## src/rtl/alu_collect_pkg.sv

```systemverilog
`default_nettype none
// ============================================================================
//  Module      : alu_collect_pkg
//  Description : Shared types and constants for the ALU operand collector:
//                state encoding, INP_VALID encodings and the default-width
//                operand bundle.
//  Revision    : 1.0 - initial release
// ============================================================================
package alu_collect_pkg;

    // Collector state machine encoding
    typedef enum logic [1:0] {
        IDLE   = 2'd0,
        WAIT_A = 2'd1,
        WAIT_B = 2'd2,
        HOLD   = 2'd3
    } state_t;

    // INP_VALID encodings: bit0 = OPA valid, bit1 = OPB valid
    localparam logic [1:0] IV_NONE = 2'b00;
    localparam logic [1:0] IV_A    = 2'b01;
    localparam logic [1:0] IV_B    = 2'b10;
    localparam logic [1:0] IV_AB   = 2'b11;

    // Default operand/command widths of the bundle below
    localparam int c_DEF_DATA_WIDTH = 8;
    localparam int c_DEF_CMD_WIDTH  = 4;

    // One complete operand bundle at the default widths
    typedef struct packed {
        logic [c_DEF_DATA_WIDTH-1:0] opa;
        logic [c_DEF_DATA_WIDTH-1:0] opb;
        logic                        cin;
        logic                        mode;
        logic [c_DEF_CMD_WIDTH-1:0]  cmd;
    } bundle_t;

endpackage
`default_nettype wire

```

## src/rtl/alu_timeout_timer.sv

```systemverilog
`default_nettype none
// ============================================================================
//  Module      : alu_timeout_timer
//  Description : Partner-operand wait timer. Counts enabled cycles, clears on
//                request and flags the last cycle of the allowed window.
//                The count saturates and never wraps.
//  Revision    : 1.0 - initial release
// ============================================================================
module alu_timeout_timer #(
    parameter int TIMEOUT_CYCLES = 16
) (
    input  logic clk,
    input  logic reset,
    input  logic ce,
    input  logic clear,
    input  logic count,
    output logic expired
);

    localparam int              c_TW       = $clog2(TIMEOUT_CYCLES + 1);
    localparam logic [c_TW-1:0] c_TMR_LAST = c_TW'(TIMEOUT_CYCLES - 1);

    logic [c_TW-1:0] r_timer_q;
    logic [c_TW-1:0] w_timer_d;

    // Next timer value: clear wins, otherwise count up to the last window cycle
    always_comb begin
        w_timer_d = r_timer_q;
        if (ce) begin
            if (clear) begin
                w_timer_d = '0;
            end else if (count && (r_timer_q != c_TMR_LAST)) begin
                w_timer_d = r_timer_q + 1'b1;
            end
        end
    end

    // Timer register
    always_ff @(posedge clk) begin
        if (reset) begin
            r_timer_q <= '0;
        end else begin
            r_timer_q <= w_timer_d;
        end
    end

    assign expired = (r_timer_q == c_TMR_LAST);

endmodule
`default_nettype wire

```

## src/rtl/alu_operand_collector.sv

```systemverilog
`default_nettype none
// ============================================================================
//  Module      : alu_operand_collector
//  Description : Pairs OPA/OPB (arriving together or split across cycles)
//                with CMD/MODE/CIN and issues one bundle to the ALU over a
//                valid/ready handshake. A missing partner operand raises a
//                one-cycle ERR pulse after TIMEOUT_CYCLES enabled cycles.
//                Optional macro ALU_COLLECT_STATS_EN adds saturating pair and
//                timeout counters (pair_cnt, timeout_cnt).
//  Revision    : 1.0 - initial release
// ============================================================================
module alu_operand_collector
    import alu_collect_pkg::*;
#(
    parameter int DATA_WIDTH     = 8,
    parameter int CMD_WIDTH      = 4,
    parameter int TIMEOUT_CYCLES = 16
`ifdef ALU_COLLECT_STATS_EN
    ,
    parameter int CNT_WIDTH      = 16
`endif
) (
    input  logic                  clk,
    input  logic                  reset,
    input  logic                  CE,
    input  logic [DATA_WIDTH-1:0] OPA,
    input  logic [DATA_WIDTH-1:0] OPB,
    input  logic                  CIN,
    input  logic                  MODE,
    input  logic [CMD_WIDTH-1:0]  CMD,
    input  logic [1:0]            INP_VALID,
    output logic                  in_ready,
    output logic                  out_valid,
    input  logic                  out_ready,
    output logic [DATA_WIDTH-1:0] out_opa,
    output logic [DATA_WIDTH-1:0] out_opb,
    output logic                  out_cin,
    output logic                  out_mode,
    output logic [CMD_WIDTH-1:0]  out_cmd,
    output logic                  ERR
`ifdef ALU_COLLECT_STATS_EN
    ,
    output logic [CNT_WIDTH-1:0]  pair_cnt,
    output logic [CNT_WIDTH-1:0]  timeout_cnt
`endif
);

    // Bundle sized to this instance's parameters
    typedef struct packed {
        logic [DATA_WIDTH-1:0] opa;
        logic [DATA_WIDTH-1:0] opb;
        logic                  cin;
        logic                  mode;
        logic [CMD_WIDTH-1:0]  cmd;
    } coll_bundle_t;

    state_t       r_state_q;
    state_t       w_state_d;
    coll_bundle_t r_bundle_q;
    coll_bundle_t w_bundle_d;
    logic         r_err_q;
    logic         w_err_d;

    state_t       w_fresh_state;
    coll_bundle_t w_fresh_bundle;

    logic         w_tmr_clr;
    logic         w_tmr_cnt;
    logic         w_tmr_exp;

    // Evaluation of the inputs from an empty collector (IDLE or HOLD handshake)
    always_comb begin
        w_fresh_state  = IDLE;
        w_fresh_bundle = r_bundle_q;
        case (INP_VALID)
            IV_AB: begin
                w_fresh_state       = HOLD;
                w_fresh_bundle.opa  = OPA;
                w_fresh_bundle.opb  = OPB;
                w_fresh_bundle.cin  = CIN;
                w_fresh_bundle.mode = MODE;
                w_fresh_bundle.cmd  = CMD;
            end
            IV_A: begin
                w_fresh_state       = WAIT_B;
                w_fresh_bundle.opa  = OPA;
                w_fresh_bundle.opb  = '0;
                w_fresh_bundle.cin  = CIN;
                w_fresh_bundle.mode = MODE;
                w_fresh_bundle.cmd  = CMD;
            end
            IV_B: begin
                w_fresh_state       = WAIT_A;
                w_fresh_bundle.opa  = '0;
                w_fresh_bundle.opb  = OPB;
                w_fresh_bundle.cin  = CIN;
                w_fresh_bundle.mode = MODE;
                w_fresh_bundle.cmd  = CMD;
            end
            IV_NONE: begin
                w_fresh_state = IDLE;
            end
        endcase
    end

    // Next-state, bundle capture, timer control and timeout detection
    always_comb begin
        w_state_d  = r_state_q;
        w_bundle_d = r_bundle_q;
        w_err_d    = 1'b0;
        w_tmr_clr  = 1'b0;
        w_tmr_cnt  = 1'b0;
        if (CE) begin
            case (r_state_q)
                IDLE: begin
                    w_state_d  = w_fresh_state;
                    w_bundle_d = w_fresh_bundle;
                    w_tmr_clr  = 1'b1;
                end
                HOLD: begin
                    if (out_ready) begin
                        w_state_d  = w_fresh_state;
                        w_bundle_d = w_fresh_bundle;
                        w_tmr_clr  = 1'b1;
                    end
                end
                WAIT_B: begin
                    if (INP_VALID[1]) begin
                        // Partner arrived: first-half CMD/MODE/CIN are kept
                        w_bundle_d.opb = OPB;
                        w_state_d      = HOLD;
                        w_tmr_clr      = 1'b1;
                    end else if (w_tmr_exp) begin
                        w_bundle_d = '0;
                        w_state_d  = IDLE;
                        w_err_d    = 1'b1;
                        w_tmr_clr  = 1'b1;
                    end else if (INP_VALID[0]) begin
                        // A newer first half replaces the old one and restarts the window
                        w_bundle_d.opa  = OPA;
                        w_bundle_d.cin  = CIN;
                        w_bundle_d.mode = MODE;
                        w_bundle_d.cmd  = CMD;
                        w_tmr_clr       = 1'b1;
                    end else begin
                        w_tmr_cnt = 1'b1;
                    end
                end
                WAIT_A: begin
                    if (INP_VALID[0]) begin
                        w_bundle_d.opa = OPA;
                        w_state_d      = HOLD;
                        w_tmr_clr      = 1'b1;
                    end else if (w_tmr_exp) begin
                        w_bundle_d = '0;
                        w_state_d  = IDLE;
                        w_err_d    = 1'b1;
                        w_tmr_clr  = 1'b1;
                    end else if (INP_VALID[1]) begin
                        w_bundle_d.opb  = OPB;
                        w_bundle_d.cin  = CIN;
                        w_bundle_d.mode = MODE;
                        w_bundle_d.cmd  = CMD;
                        w_tmr_clr       = 1'b1;
                    end else begin
                        w_tmr_cnt = 1'b1;
                    end
                end
            endcase
        end
    end

    // State and bundle registers, frozen while CE is low
    always_ff @(posedge clk) begin
        if (reset) begin
            r_state_q  <= IDLE;
            r_bundle_q <= '0;
        end else if (CE) begin
            r_state_q  <= w_state_d;
            r_bundle_q <= w_bundle_d;
        end
    end

    // ERR pulse register; drops to 0 whenever CE is low
    always_ff @(posedge clk) begin
        if (reset) begin
            r_err_q <= 1'b0;
        end else begin
            r_err_q <= w_err_d;
        end
    end

    alu_timeout_timer #(
        .TIMEOUT_CYCLES (TIMEOUT_CYCLES)
    ) u_timer (
        .clk     (clk),
        .reset   (reset),
        .ce      (CE),
        .clear   (w_tmr_clr),
        .count   (w_tmr_cnt),
        .expired (w_tmr_exp)
    );

    assign out_valid = (r_state_q == HOLD);
    assign in_ready  = (r_state_q != HOLD) || out_ready;
    assign out_opa   = r_bundle_q.opa;
    assign out_opb   = r_bundle_q.opb;
    assign out_cin   = r_bundle_q.cin;
    assign out_mode  = r_bundle_q.mode;
    assign out_cmd   = r_bundle_q.cmd;
    assign ERR       = r_err_q;

`ifdef ALU_COLLECT_STATS_EN
    logic [CNT_WIDTH-1:0] r_pair_cnt_q;
    logic [CNT_WIDTH-1:0] w_pair_cnt_d;
    logic [CNT_WIDTH-1:0] r_timeout_cnt_q;
    logic [CNT_WIDTH-1:0] w_timeout_cnt_d;

    // Saturating handshake and timeout counters
    always_comb begin
        w_pair_cnt_d    = r_pair_cnt_q;
        w_timeout_cnt_d = r_timeout_cnt_q;
        if (CE && (r_state_q == HOLD) && out_ready && (r_pair_cnt_q != '1)) begin
            w_pair_cnt_d = r_pair_cnt_q + 1'b1;
        end
        if (w_err_d && (r_timeout_cnt_q != '1)) begin
            w_timeout_cnt_d = r_timeout_cnt_q + 1'b1;
        end
    end

    // Counter registers
    always_ff @(posedge clk) begin
        if (reset) begin
            r_pair_cnt_q    <= '0;
            r_timeout_cnt_q <= '0;
        end else begin
            r_pair_cnt_q    <= w_pair_cnt_d;
            r_timeout_cnt_q <= w_timeout_cnt_d;
        end
    end

    assign pair_cnt    = r_pair_cnt_q;
    assign timeout_cnt = r_timeout_cnt_q;
`endif

endmodule
`default_nettype wire
```

## config.mk

```make
export PLATFORM = ihp-sg13g2
export DESIGN_NAME = alu_operand_collector
export DESIGN_NICKNAME = d
export VERILOG_FILES = /design/src/rtl/alu_collect_pkg.sv /design/src/rtl/alu_timeout_timer.sv /design/src/rtl/alu_operand_collector.sv
export SDC_FILE = /design/constraint.sdc
export NUM_CORES = 1
export LEC_CHECK = 0
export BUFFER_PORTS_ARGS = -buffer_cell sg13g2_buf_2
export CORE_MARGIN = 17
export CORE_UTILIZATION = 35
export DETAILED_ROUTE_END_ITERATION = 8
export PLACE_DENSITY = 0.67
export SYNTH_ARGS = -nofsm -noshare
export SYNTH_HDL_FRONTEND = slang
export SYNTH_HIERARCHICAL = 1
export SYNTH_SLANG_ARGS = --single-unit
```

## constraint.sdc

```tcl
create_clock -name clk -period 1.5 [get_ports clk]
set_clock_uncertainty 0.05 [all_clocks]
set_input_delay 0.15 -clock clk [delete_from_list [all_inputs] [get_ports clk]]
set_output_delay 0.15 -clock clk [all_outputs]
set_load 0.005 [all_outputs]
```

# [Word-level counts from Yosys, hierarchy flattened]
# Cells that the tools add are included.
[classes] n_addsub=1 eq_ne=16 n_mux=44 bitwise_logic=1 reduce_logical=11
[ops] operator="22-bit one-hot mux with 4 select lines" n=1
[ops] operator="22-bit one-hot mux with 3 select lines" n=1
[ops] operator="8-bit 2-to-1 mux" n=6
[ops] operator="14-bit 2-to-1 mux" n=3
[ops] operator="22-bit 2-to-1 mux" n=1
[ops] operator="1-bit 2-to-1 mux" n=18
[ops] operator="6-bit 2-to-1 mux" n=3
[ops] operator="2-bit one-hot mux with 4 select lines" n=2
[ops] operator="3-bit by 2-bit != test with 1-bit output (second input constant)" n=4
[ops] operator="5-bit 2-to-1 mux" n=2
[ops] operator="5-bit AND reduction" n=2
[ops] operator="2-bit == test (second input constant)" n=4
[ops] operator="2-bit 2-to-1 mux" n=4
[ops] operator="2-bit != test (second input constant)" n=3
[ops] operator="6-bit AND reduction" n=1
[ops] operator="5-bit by 1-bit adder with 5-bit output (second input constant)" n=1
[ops] operator="5-bit by 4-bit == test with 1-bit output (second input constant)" n=1
[ops] operator="5-bit by 4-bit != test with 1-bit output (second input constant)" n=1
[ops] operator="2-bit by 1-bit == test with 1-bit output (second input constant)" n=2
[ops] operator="2-bit zero test" n=2
[ops] operator="1-bit one-hot mux with 2 select lines" n=2
[ops] operator="1-bit one-hot mux with 4 select lines" n=1
[ops] operator="2-bit AND reduction" n=2
[ops] operator="2-bit by 1-bit != test with 1-bit output (second input constant)" n=1
[ops] operator="5 further kinds" n=5
[totals] register_bits=30 output_inout_bits=25 inputBits=28

# [Logic depth before layout (Yosys ltp)]
# Gate-level depths: netlist of run 1.
[depth] depth_word=8 ltp_mapped=11 ltp_nobuf=10

# [Hierarchy]
# Netlist of run 1, hierarchy kept.
[modules_own_cells] mod="alu_operand_collector" n_inst=1 cells_each=163 seq_area_each_um2=1224.7 area_per_inst_um2=2659.9
[modules_own_cells] mod="alu_timeout_timer" n_inst=1 cells_each=34 seq_area_each_um2=244.9 area_per_inst_um2=522.5

# [Worst setup path before layout of run 1]
# OpenSTA, ideal clock, no wires.
[synth_path] path_type="register -> register" startpoint="register u_timer.r_timer_q[2]" endpoint="register u_timer.r_timer_q[3]" required_time_ps=1327 path_stages_with_launch=12 path_slack_ps=64 setup_ps=123 arrival_ps=1262 path_cell_list="dfrbpq_1 > nand3b_1 > nor2b_1 > buf_2 > nor3_1 > inv_1 > o21ai_1 > a221oi_1 > a21oi_1 > nand2b_1 > o21ai_1 > a21oi_1"
[synth_between] elab_cells_between_ends=20 cone_classes="1 x add/sub; 2 x eq/ne; 14 x mux; 3 x reduce/logical"
[synth_rtl] element="start, declared" line_no="alu_timeout_timer.sv:23" source="logic [c_TW-1:0] r_timer_q;"
[synth_rtl] element="start signal, assigned" line_no="alu_timeout_timer.sv:43" source="r_timer_q <= w_timer_d;"
[synth_rtl] element="5-bit by 4-bit == test with 1-bit output *" line_no="alu_timeout_timer.sv:47" source="assign expired = (r_timer_q == c_TMR_LAST);"
[synth_rtl] element="named net w_tmr_exp" line_no="alu_operand_collector.sv:69" source="logic w_tmr_exp;"
[synth_rtl] element="1-bit 2-to-1 mux (on tied branches)" line_no="alu_operand_collector.sv:154, alu_operand_collector.sv:133"
[synth_rtl] element="1-bit 2-to-1 mux (on tied branches)" line_no="alu_operand_collector.sv:150, alu_operand_collector.sv:128"
[synth_rtl] element="1-bit one-hot mux with 4 select lines *" line_no="alu_operand_collector.sv:114" source="case (r_state_q)"
[synth_rtl] element="1-bit 2-to-1 mux *" line_no="alu_operand_collector.sv:113" source="if (CE) begin"
[synth_rtl] element="named net w_tmr_clr" line_no="alu_operand_collector.sv:67" source="logic w_tmr_clr;"
[synth_rtl] element="2-bit nonzero test (no source line)"
[synth_rtl] element="2-bit AND reduction (no source line)"
# The timed path passes the listed nets; every way through them passes the cells marked *. The select of a mux whose other input is x is not followed.
# A chain may end at the register's enable or synchronous reset.

# [Final worst setup path of run 1]
[layout_path] startpoint="register r_state_q[1]" endpoint="register r_bundle_q, in the netlist out_opa[1]"
[layout_between] elab_chain_len=3 elab_cells_between_ends=10 cone_classes="7 x eq/ne; 1 x mux; 2 x reduce/logical"
[layout_rtl] element="start, declared" line_no="alu_operand_collector.sv:57" source="state_t r_state_q;"
[layout_rtl] element="start signal, assigned" line_no="alu_operand_collector.sv:179" source="r_state_q <= w_state_d;"
[layout_rtl] element="2-bit == test or 2-bit by 1-bit == test with 1-bit output (tied branches)" line_no="alu_operand_collector.sv:114"
[layout_rtl] element="3-bit by 2-bit != test with 1-bit output (no source line) (tied with other cells)"
[layout_rtl] element="5-bit AND reduction (no source line)"
[layout_rtl] element="end signal, assigned" line_no="alu_operand_collector.sv:180" source="r_bundle_q <= w_bundle_d;"
[layout_rtl] element="end, declared" line_no="alu_operand_collector.sv:59" source="coll_bundle_t r_bundle_q;"
# Several ways; a longest one is shown, not always the timed one.

==> reports/metrics.cfg, run 1 <==
[status]
run_status=complete, no violations

[detailed_routing]
num_vias=1554
ant_nets=0
drt_iter0_drc=83
routed_wl_um=6360
drt-vias-per-instance=5.11
drt_pass1_iterations=4
route.detailed.drc=0
wire_per_inst_um=20.9

[critical_path]
required_ns=1.55
critPathMaxFanout=7
crit_chain=xor2_1 -> mux2_1 -> a221oi_1 -> buf_2 -> buf_1 -> nand3_1 -> o21ai_1
worstReg2RegEnd=out_opa[1]
r2r_cells=7
endpoint=out_opa[1]
cp_num_cells=7
r2r_start=r_state_q[1]
cp.arrival_ns=1.44
r2r_slack_ns=0.11
path_buf_inv=2
critPathKind=register to register
cp_slowest_cell=dfrbpq_1
crit_family=buffers and inverters
end_kind=register
crit_start=r_state_q[1]
crit_path_max_incr_delay_ns=0.24
crit_path_start_kind=register

[clock_network]
cts_buffer_depth=2
cts.htree.levels=3
cts_tree=done
cts-root-buf=buf_4
clk_latency_ns=0.22
numCtsBuffers=9
clkTransAtPathRegs_ns=0.04
hold_buffers=0
clkSinkCount=30

[global_routing]
grt_pass1_wl_um=9930
use_metal2_pct=13.3
metal4_usage_pct=0.200
grt_util_all_layers_pct=5.54
grtUsagemetal3_pct=9.16
busiest_layer=Metal2
grt_overflow=0
antenna_found_initial=0
grt_pass1_vias=1664
grt_max_degree=9

[final_layout]
num_antenna_cells=0
fin_cells=304
finish.utilization_pct=47.6
design_area_mm2=0.00411
drive_gt1_share_pct=24.7
multi_input_area_mm2=0.00154
fillers=541
nets=332
regArea_mm2=0.00148
syn_to_final_growth_pct=29.1

[timing]
slew_viol_final=0
relSlewSlack_pct=90.4
max_slew.worst_pin.slew_ns=0.242
hold_viol=0
setup_slack_ns=0.106
finalSetupTns_ns=0
drv_fanout=0
layout_min_cycle_time_ns=1.39
fin_hold_ws_ns=0.0378
setup_viol=0
timing.final.crit_share_pct=93.0
max_freq_mhz=717

[die]
fp.coreArea_mm2=0.00862
initial_utilization_pct=36.9
num_rows=24
die_y_um=129
die_area_mm2=0.0167
io_pins=53
fp.dieW_um=129
nWellTaps=0

[pwr]
powerDensity_mw_per_mm2=441
p_leak_nw=298
ir_worst_vdd_mv=6.07
fin_total_pwr_mw=1.81

[placement]
dp_hpwl_um=5120
dp_slack_ns=0.0373
io_buffer_count=52
gp_congestion=0.508
dp_cells=290
postPlaceCellArea_mm2=0.00392

[logic_synthesis]
synth_area_mm2=0.00318
synth_ff_type=dfrbpq_1
synth_cells=197
ys_types=29
syn_area_per_cell_um2=16.2
synthTopCellsByCount=dfrbpq_1 (30), o21ai_1 (21), nor2b_1 (20)
ys_seq_area_share_pct=46.2
synth_area_leader_cell=dfrbpq_1
synth_seq_cells=30
synthTopCellsByArea=dfrbpq_1 (46%), mux2_1 (8.6%), o21ai_1 (6.0%)
synth_top_cell_area_share_pct=46.2
yosysWarnings=4
synth_most_common_cell=dfrbpq_1

[min_path]
hold_class=input port to register

[flow_run]
drv_cap=0

[layout by cell type (no fill, tap or decap), types with 2 or more instances in the layout]
| cell | n |
|---|---|
| dfrbpq_1 | 27 |
| nor2b_2 | 2 |
| buf_1 | 23 |
| inv_1 | 8 |
| mux2_1 | 15 |
| a21oi_1 | 10 |
| nor4_1 | 2 |
| buf_2 | 55 |
| nor2_1 | 5 |
| a21o_1 | 2 |
| a221oi_1 | 5 |
| nor2b_1 | 19 |
| dfrbpq_2 | 3 |
| nand2_1 | 6 |
| tiehi | 30 |
| o21ai_1 | 21 |
| nand3_1 | 11 |
| buf_4 | 10 |
| nand3b_1 | 2 |
| nand2b_1 | 18 |
| and2_1 | 18 |
[routing by layer]
| metal | wire, um | vias up |
|---|---|---|
| Metal1 | - | 876 |
| Metal5 | 7 | - |
| Metal4 | 212 | 4 |
| Metal2 | 3290 | 644 |
| Metal3 | 2850 | 30 |
[cells by family after synthesis]
kind of cell / after synthesis / share of synthesized area [%]
DFF: 30 / 46.2
buffers and inverters: 18 / 5.47
muxes: 15 / 8.55
other: 2 / 0.456
xor gates and xnor gates: 1 / 0.456
AOI/OAI and AO/OA: 40 / 12.7
and+or+nand+nor: 91 / 26.2
[worst min-delay path by stage]
stage / from / endpoint / slack, ns / depth (start not counted)
2_1_floorplan: reset / u_timer/r_timer_q[3] / 0.15 / 1
3_3_place_gp: u_timer/r_timer_q[4] / u_timer/r_timer_q[4] / 0.23 / 2
3_5_place_dp: u_timer/r_timer_q[4] / u_timer/r_timer_q[4] / 0.23 / 2
4_1_cts: OPA[3] / out_opa[3] / 0.03 / 3
5_1_grt: OPA[3] / out_opa[3] / 0.01 / 3
6_report: OPA[3] / out_opa[3] / 0.04 / 3
[area by class of cell]
cell class,instances,area share [%]
clock buffers,9,3.18
clock inverters,2,0.265
inverters,6,0.795
multi-input cells,147,37.4
flip-flops and latches,30,35.9
tie cells,30,5.30
repair buffers,80,17.1
[timing repair]
item	4_1_cts	5_1_grt
resized for setup	0	8
setup buffers	0	3
setup endpoints to repair	0	25
[sequential cells by signal (all words and copies together), names as in the netlist]
register           count
u_timer/r_timer_q      5
ERR                    1
r_state_q              2
out_cin                1
out_opb                8
out_cmd                4
out_opa                8
out_mode               1
[tightest hold or removal path, cell delays in order]
cell and delay, ns:
buf_2 0.06, nand3_1 0.03, o21ai_1 0.04
[where the power goes]
group / total [mW] / switching [mW] / internal [mW]
combinational: 0.243 / 0.112 / 0.131
sequential: 1.15 / 0.0149 / 1.14
clock: 0.416 / 0.193 / 0.223
total: 1.81 / 0.321 / 1.49
Note: power is estimated with default switching activity, not from simulation.
==> inputs of run 2 (changes only) <==
--- a/config.mk
+++ b/config.mk
@@ -5,6 +5,7 @@
 export SDC_FILE = /design/constraint.sdc
 export NUM_CORES = 1
 export LEC_CHECK = 0
+export ABC_AREA = 1
 export BUFFER_PORTS_ARGS = -buffer_cell sg13g2_buf_2
 export CORE_MARGIN = 17
 export CORE_UTILIZATION = 35
==> reports/metrics.cfg, run 2 <==
[timing]
max_freq_mhz=735  ; was 717 MHz
layout_min_cycle_time_ns=1.36  ; was 1.39 ns
timing.final.crit_share_pct=90.7  ; was 93.0%
grt_setup_unrepaired=no
relSlewSlack_pct=90.6  ; was 90.4%
max_slew.worst_pin.slew_ns=0.236  ; was 0.242 ns
setup_viol=0  ; unchanged
slew_viol_final=0  ; unchanged
hold_viol=0  ; unchanged
finalSetupTns_ns=0  ; unchanged
drv_fanout=0  ; unchanged

[logic_synthesis]
synth_area_leader_cell=dfrbpq_1  ; unchanged
ys_seq_area_share_pct=43.9  ; was 46.2%
synthTopCellsByCount=nand2_1 (52), dfrbpq_1 (30), nand3_1 (28), nor2_2 (28), nor2_1 (20)  ; was dfrbpq_1 (30), o21ai_1 (21), nor2b_1 (20)
syn_area_per_cell_um2=14.0  ; was 16.2 um2
yosysWarnings=4  ; unchanged
synthTopCellsByArea=dfrbpq_1 (44%), nand2_1 (11%), nor2_2 (9.1%)  ; was dfrbpq_1 (46%), mux2_1 (8.6%), o21ai_1 (6.0%)
synth_area_mm2=0.00335  ; was 0.00318 mm2
synth_seq_cells=30  ; unchanged
synth_top_cell_area_share_pct=43.9  ; was 46.2%
synth_cells=239  ; was 197
synth_most_common_cell=nand2_1  ; was dfrbpq_1
ys_types=26  ; was 29
synth_ff_type=dfrbpq_1  ; unchanged

[critical_path]
critPathKind=register to register  ; unchanged
end_kind=register  ; unchanged
crit_chain=nand2_2 -> nor2b_2 -> nand3_1 -> inv_2 -> inv_1 -> nand2_1 -> a21oi_2 -> a21oi_2 -> inv_2 -> nand2_2 -> nand2_2 -> nand2_1 -> nand2_1 -> nor2_1  ; was xor2_1 -> mux2_1 -> a221oi_1 -> buf_2 -> buf_1 -> nand3_1 -> o21ai_1
cp.arrival_ns=1.41  ; was 1.44 ns
critPathMaxFanout=5  ; was 7
crit_path_max_incr_delay_ns=0.22  ; was 0.24 ns
cp_slowest_cell=dfrbpq_1  ; unchanged
crit_path_start_kind=register  ; unchanged
required_ns=1.55  ; about the same

[die]
num_rows=25  ; was 24
fp.dieW_um=132  ; was 129 um
nWellTaps=0  ; unchanged
io_pins=53  ; unchanged
fp.coreArea_mm2=0.00921  ; was 0.00862 mm2
die_y_um=132  ; was 129 um
die_area_mm2=0.0174  ; was 0.0167 mm2
initial_utilization_pct=36.3  ; was 36.9%

[clock_network]
cts-root-buf=buf_4  ; unchanged
cts.htree.levels=3  ; unchanged
cts_buffer_depth=2  ; unchanged
clk_latency_ns=0.22  ; about the same
clkSinkCount=30  ; unchanged
clkTransAtPathRegs_ns=0.04  ; about the same
cts_tree=done  ; unchanged
numCtsBuffers=9  ; unchanged

[detailed_routing]
routed_wl_um=6380  ; was 6360 um
ant_nets=0  ; unchanged
num_vias=1661  ; was 1,554
route.detailed.drc=0  ; unchanged
drt_iter0_drc=135  ; was 83
drt_pass1_iterations=4  ; unchanged
wire_per_inst_um=18.7  ; was 20.9 um
drt-vias-per-instance=4.86  ; was 5.11

[placement]
io_buffer_count=52  ; unchanged
dp_cells=322  ; was 290
gp_congestion=0.491  ; was 0.508
dp_hpwl_um=5130  ; was 5120 um

[pwr]
p_clk_share_pct=21.7  ; was 23.0%
ir_worst_vdd_mv=5.95  ; was 6.07 mV
seq_power_share_pct=62.3  ; was 63.6%
switching_share_pct=20.0  ; was 17.7%
intPower_mw=1.53  ; was 1.49 mW
p_leak_nw=325  ; was 298 nW
switchingPower_mw=0.382  ; was 0.321 mW
share_comb_of_total_power_pct=16.0  ; was 13.4%
powerDensity_mw_per_mm2=450  ; was 441 mW/mm2

[final_layout]
fin_cells=342  ; was 304
fillers=602  ; was 541
final_common_cell=buf_2  ; unchanged
syn_to_final_growth_pct=27.0  ; was 29.1%
nets=370  ; was 332
multi_input_area_mm2=0.00169  ; was 0.00154 mm2
drive_gt1_share_pct=36.0  ; was 24.7%
regArea_mm2=0.00147  ; was 0.00148 mm2
num_antenna_cells=0  ; unchanged
mostFrequentLayoutCells=buf_2 (53), nand2_1 (52), dfrbpq_1 (30), tiehi (30)  ; was buf_2 (55), tiehi (30), dfrbpq_1 (27)

[global_routing]
grt_overflow=0  ; unchanged
grt_pass1_wl_um=10100  ; was 9930 um
use_metal2_pct=14.0  ; was 13.3%
antenna_found_initial=0  ; unchanged
grt_max_degree=9  ; unchanged
busiest_layer=Metal2  ; unchanged
grt_util_all_layers_pct=5.30  ; was 5.54%
grtUsagemetal3_pct=7.99  ; was 9.16%
metal4_usage_pct=0  ; was 0.200%
grt_pass1_vias=1706  ; was 1,664

[min_path]
hold_class=input port to register  ; unchanged

[flow_run]
drv_cap=0  ; unchanged

[status]
run_status=complete, no violations  ; unchanged

==> run 2: cell types whose count changed after synthesis, sizes merged, moves of 15 or more <==
cell   delta
mux2     -15
nand3    +17
o21ai    -16
nor2     +42
nand2    +61
nor2b    -16
and2     -17
==> run 2: path summary, 6_finish.rpt <==
| kind | startpoint | endpoint | slack [ns] | cells past startpoint |
|---|---|---|---|---|
| hold / removal | reset | u_timer/r_timer_q[2] | 0.02 | 2 |
| setup reg to reg | u_timer/r_timer_q[0] | u_timer/r_timer_q[4] | 0.14 | 14 |
| setup / recovery | u_timer/r_timer_q[0] | u_timer/r_timer_q[4] | 0.14 | 14 |
| hold reg to reg | out_opb[3] | out_opb[3] | 0.26 | 2 |
==> run 2: metrics by stage <==
step	power, mW	cell area, um2	worst slack (ns)	utilization [%]	hold WS, ns
floorplan	1.39	3550	0.153	-	0.153
global placement	1.50	4020	0.118	43.6	0.247
detailed placement	1.50	4020	0.0201	43.6	0.253
CTS	1.92	4160	0.00638	45.2	0.0114
global route	2.01	4250	0.000515	46.1	0.00816
finish	1.91	4250	0.140	46.1	0.0234
==> run 2: what timing repair did <==
action                                 in CTS  in global routing
setup buffers                               0                  9
hold buffers                                0                  0
setup endpoints to repair                   0                 18
resized for setup                           0                  6
endpoints found under the hold margin       0                  0
==> run 2: cell families (layout without fill, tap and decap cells) <==
kind of cell	count (synthesis)	in the layout	synth area share, %
buf+inv	22	97	5.48
compound gates	21	21	5.97
other cells	2	30	0.434
flops	30	30	43.9
simple gates	164	164	44.2
==> run 2: cell type report <==
type / instances / share of cell area (%)
Clock buffer: 9 / 3.08
Clock inverter: 2 / 0.256
Inverter: 17 / 2.56
Multi-Input combinational cell: 185 / 39.8
Sequential cell: 30 / 34.6
Tie cell: 30 / 5.13
Timing Repair Buffer: 69 / 14.6
==> run 2: per-layer routing <==
metal	wire, um	vias to the layer above
Metal5	0	-
Metal4	93	0
Metal3	2660	16
Metal2	3630	686
Metal1	-	959
==> run 2: worst max-delay path: cells and delay by family, from the launching register on <==
family | cells | cell delay (ns)
flip-flops | 1 | 0.22
AO/OA/AOI/OAI | 2 | 0.17
AND/OR/NAND/NOR | 9 | 0.64
buffers and inverters | 3 | 0.15
==> run 2: power groups by stage <==
stage	Clock (mW)	Sequential [mW]	Combinational, mW
floorplan	0	1.20	0.195
global placement	0	1.20	0.294
detailed placement	0	1.20	0.298
CTS	0.432	1.19	0.299
global route	0.467	1.20	0.344
finish	0.414	1.19	0.305
==> inputs of run 3 (changes only) <==
--- a/config.mk
+++ b/config.mk
@@ -8,9 +8,9 @@
 export ABC_AREA = 1
 export BUFFER_PORTS_ARGS = -buffer_cell sg13g2_buf_2
 export CORE_MARGIN = 17
-export CORE_UTILIZATION = 35
+export CORE_UTILIZATION = 58
 export DETAILED_ROUTE_END_ITERATION = 8
-export PLACE_DENSITY = 0.67
+export PLACE_DENSITY = 0.95
 export SYNTH_ARGS = -nofsm -noshare
 export SYNTH_HDL_FRONTEND = slang
 export SYNTH_HIERARCHICAL = 1
==> constraint.sdc (replaced) <==
create_clock -name clk -period 1.7 [get_ports clk]
set_clock_uncertainty 0.05 [all_clocks]
set_input_delay 0.17 -clock clk [delete_from_list [all_inputs] [get_ports clk]]
set_output_delay 0.17 -clock clk [all_outputs]
set_load 0.005 [all_outputs]
==> reports/metrics.cfg, run 3 (synthesis gave the netlist of run 2 again) <==
[pwr]
ir_worst_vdd_mv=3.79  ; was 5.95 mV
p_clk_share_pct=21.3  ; was 21.7%
powerDensity_mw_per_mm2=401  ; was 450 mW/mm2
share_comb_of_total_power_pct=15.6  ; was 16.0%
p_leak_nw=99.8  ; was 325 nW
switching_share_pct=19.6  ; was 20.0%
intPower_mw=1.34  ; was 1.53 mW
seq_power_share_pct=63.1  ; was 62.3%
switchingPower_mw=0.326  ; was 0.382 mW
fin_total_pwr_mw=1.66  ; was 1.91 mW

[die]
initial_utilization_pct=61.8  ; was 36.3%
fp.coreArea_mm2=0.00541  ; was 0.00921 mm2
fp.dieW_um=110  ; was 132 um
nWellTaps=0  ; unchanged
num_rows=19  ; was 25
die_y_um=110  ; was 132 um
die_area_mm2=0.0121  ; was 0.0174 mm2
io_pins=53  ; unchanged

[timing]
hold_viol=0  ; unchanged
max_freq_mhz=647  ; was 735 MHz
layout_min_cycle_time_ns=1.54  ; was 1.36 ns
slew_viol_final=0  ; unchanged
setup_viol=0  ; unchanged
max_slew.worst_pin.slew_ns=0.282  ; was 0.236 ns
drv_fanout=0  ; unchanged
timing.final.crit_share_pct=90.9  ; was 90.7%
relSlewSlack_pct=88.7  ; was 90.6%

[global_routing]
metal4_usage_pct=0.239  ; was 0%
grt_pass1_vias=1722  ; was 1,706
use_metal2_pct=21.4  ; was 14.0%
busiest_layer=Metal2  ; unchanged
grt_max_degree=9  ; unchanged
grt_overflow=0  ; unchanged
grt_util_all_layers_pct=7.58  ; was 5.30%
antenna_found_initial=0  ; unchanged
grt_pass1_wl_um=10100  ; about the same
grtUsagemetal3_pct=10.2  ; was 7.99%

[clock_network]
hold_buffers=0  ; unchanged
cts_tree=done  ; unchanged
clkSinkCount=30  ; unchanged
clk_latency_ns=0.22  ; about the same
cts_buffer_depth=2  ; unchanged
numCtsBuffers=9  ; unchanged
cts.htree.levels=3  ; unchanged
cts-root-buf=buf_4  ; unchanged
clkTransAtPathRegs_ns=0.04  ; about the same

[placement]
gp_congestion=0.505  ; was 0.491
dp_cells=321  ; was 322
dp_hpwl_um=4970  ; was 5130 um
io_buffer_count=52  ; unchanged

[flow_run]
drv_cap=0  ; unchanged

[critical_path]
r2r_start=u_timer/r_timer_q[0]  ; unchanged
critPathMaxFanout=8  ; was 5
worstReg2RegEnd=out_opa[2]  ; was u_timer/r_timer_q[4]
end_kind=register  ; unchanged
crit_start=u_timer/r_timer_q[0]  ; unchanged
required_ns=1.74  ; was 1.55 ns
endpoint=out_opa[2]  ; was u_timer/r_timer_q[4]
r2r_cells=13  ; was 14
crit_path_start_kind=register  ; unchanged
r2r_slack_ns=0.16  ; was 0.14 ns
critPathKind=register to register  ; unchanged
cp.arrival_ns=1.59  ; was 1.41 ns

[final_layout]
mostFrequentLayoutCells=buf_2 (54), nand2_1 (52), dfrbpq_1 (30), tiehi (30)  ; was buf_2 (53), nand2_1 (52), dfrbpq_1 (30), tiehi (30)
num_antenna_cells=0  ; unchanged
drive_gt1_share_pct=36.0  ; about the same
multi_input_area_mm2=0.00168  ; was 0.00169 mm2
final_common_cell=buf_2  ; unchanged
syn_to_final_growth_pct=24.1  ; was 27.0%
finish.utilization_pct=76.7  ; was 46.1%
fillers=264  ; was 602
regArea_mm2=0.00147  ; unchanged
fin_cells=333  ; was 342
nets=361  ; was 370

[detailed_routing]
drt_pass1_iterations=4  ; unchanged
wire_per_inst_um=18.6  ; was 18.7 um
routed_wl_um=6190  ; was 6380 um
ant_nets=0  ; unchanged
drt-vias-per-instance=5.14  ; was 4.86
route.detailed.drc=0  ; unchanged
drt_iter0_drc=220  ; was 135
num_vias=1712  ; was 1,661

[status]
run_status=complete, no violations  ; unchanged

[min_path]
hold_class=input port to register  ; unchanged

run 3: stage by stage:
| step | setup slack (ns) | TNS (ns) | cell area, um2 | hold WS (ns) |
|---|---|---|---|---|
| after floorplan | 0.353 | 0 | 3550 | 0.173 |
| after global placement | 0.233 | 0 | 4000 | 0.248 |
| after detailed placement | 0.105 | 0 | 4000 | 0.250 |
| after CTS | 0.0857 | 0 | 4140 | 0.0373 |
| after global routing | -0.00716 | -0.00716 | 4150 | 0.0329 |
| final | 0.155 | 0 | 4150 | 0.0464 |
run 3: final cells by class:
cell class / count / share of cell area, %
Clock buffer: 9 / 3.15
Clock inverter: 2 / 0.262
Inverter: 17 / 2.58
Multi-Input combinational cell: 185 / 40.5
Sequential cell: 30 / 35.4
Tie cell: 30 / 5.24
Timing Repair Buffer: 60 / 12.8
run 3: power by group through the flow:
| stage | clock (mW) | combinational (mW) | sequential, mW |
|---|---|---|---|
| final | 0.354 | 0.260 | 1.05 |
| after global routing | 0.402 | 0.291 | 1.05 |
| after CTS | 0.366 | 0.259 | 1.05 |
| after detailed placement | 0 | 0.257 | 1.06 |
| after global placement | 0 | 0.251 | 1.06 |
| after floorplan | 0 | 0.172 | 1.06 |
run 3: what timing repair did:
item / in CTS / in global routing
setup endpoints to repair: 0 / 12
resized for setup: 0 / 3
setup buffers: 0 / 1
run 3: metal layers:
metal / part of all wire (%) / vias up / wire, um
Metal1: - / 940 / -
Metal2: 57 / 736 / 3550
Metal3: 39 / 36 / 2440
Metal4: 3.3 / 0 / 205
Metal5: 0 / - / 0
run 3: critical path, cell delays in order (launching register included):
cell and delay [ns]:
dfrbpq_1 0.22, nand2_2 0.07, nor2b_2 0.11, nand3_1 0.15, inv_2 0.09, inv_1 0.04, nand2_1 0.05, a21oi_1 0.09
nor2_1 0.11, nand2b_2 0.12, buf_2 0.15, nand2b_1 0.05, nand2_1 0.06, nor2_1 0.06
run 3: how the worst min path moves through the flow:
stage / to / startpoint / cells past startpoint / slack [ns]
6_report: u_timer/r_timer_q[3] / reset / 2 / 0.05
5_1_grt: u_timer/r_timer_q[3] / reset / 2 / 0.03
4_1_cts: u_timer/r_timer_q[3] / reset / 2 / 0.04
3_5_place_dp: out_opa[0] / out_opa[0] / 2 / 0.25
3_3_place_gp: out_opb[7] / out_opb[7] / 2 / 0.25
2_1_floorplan: u_timer/r_timer_q[1] / reset / 1 / 0.17
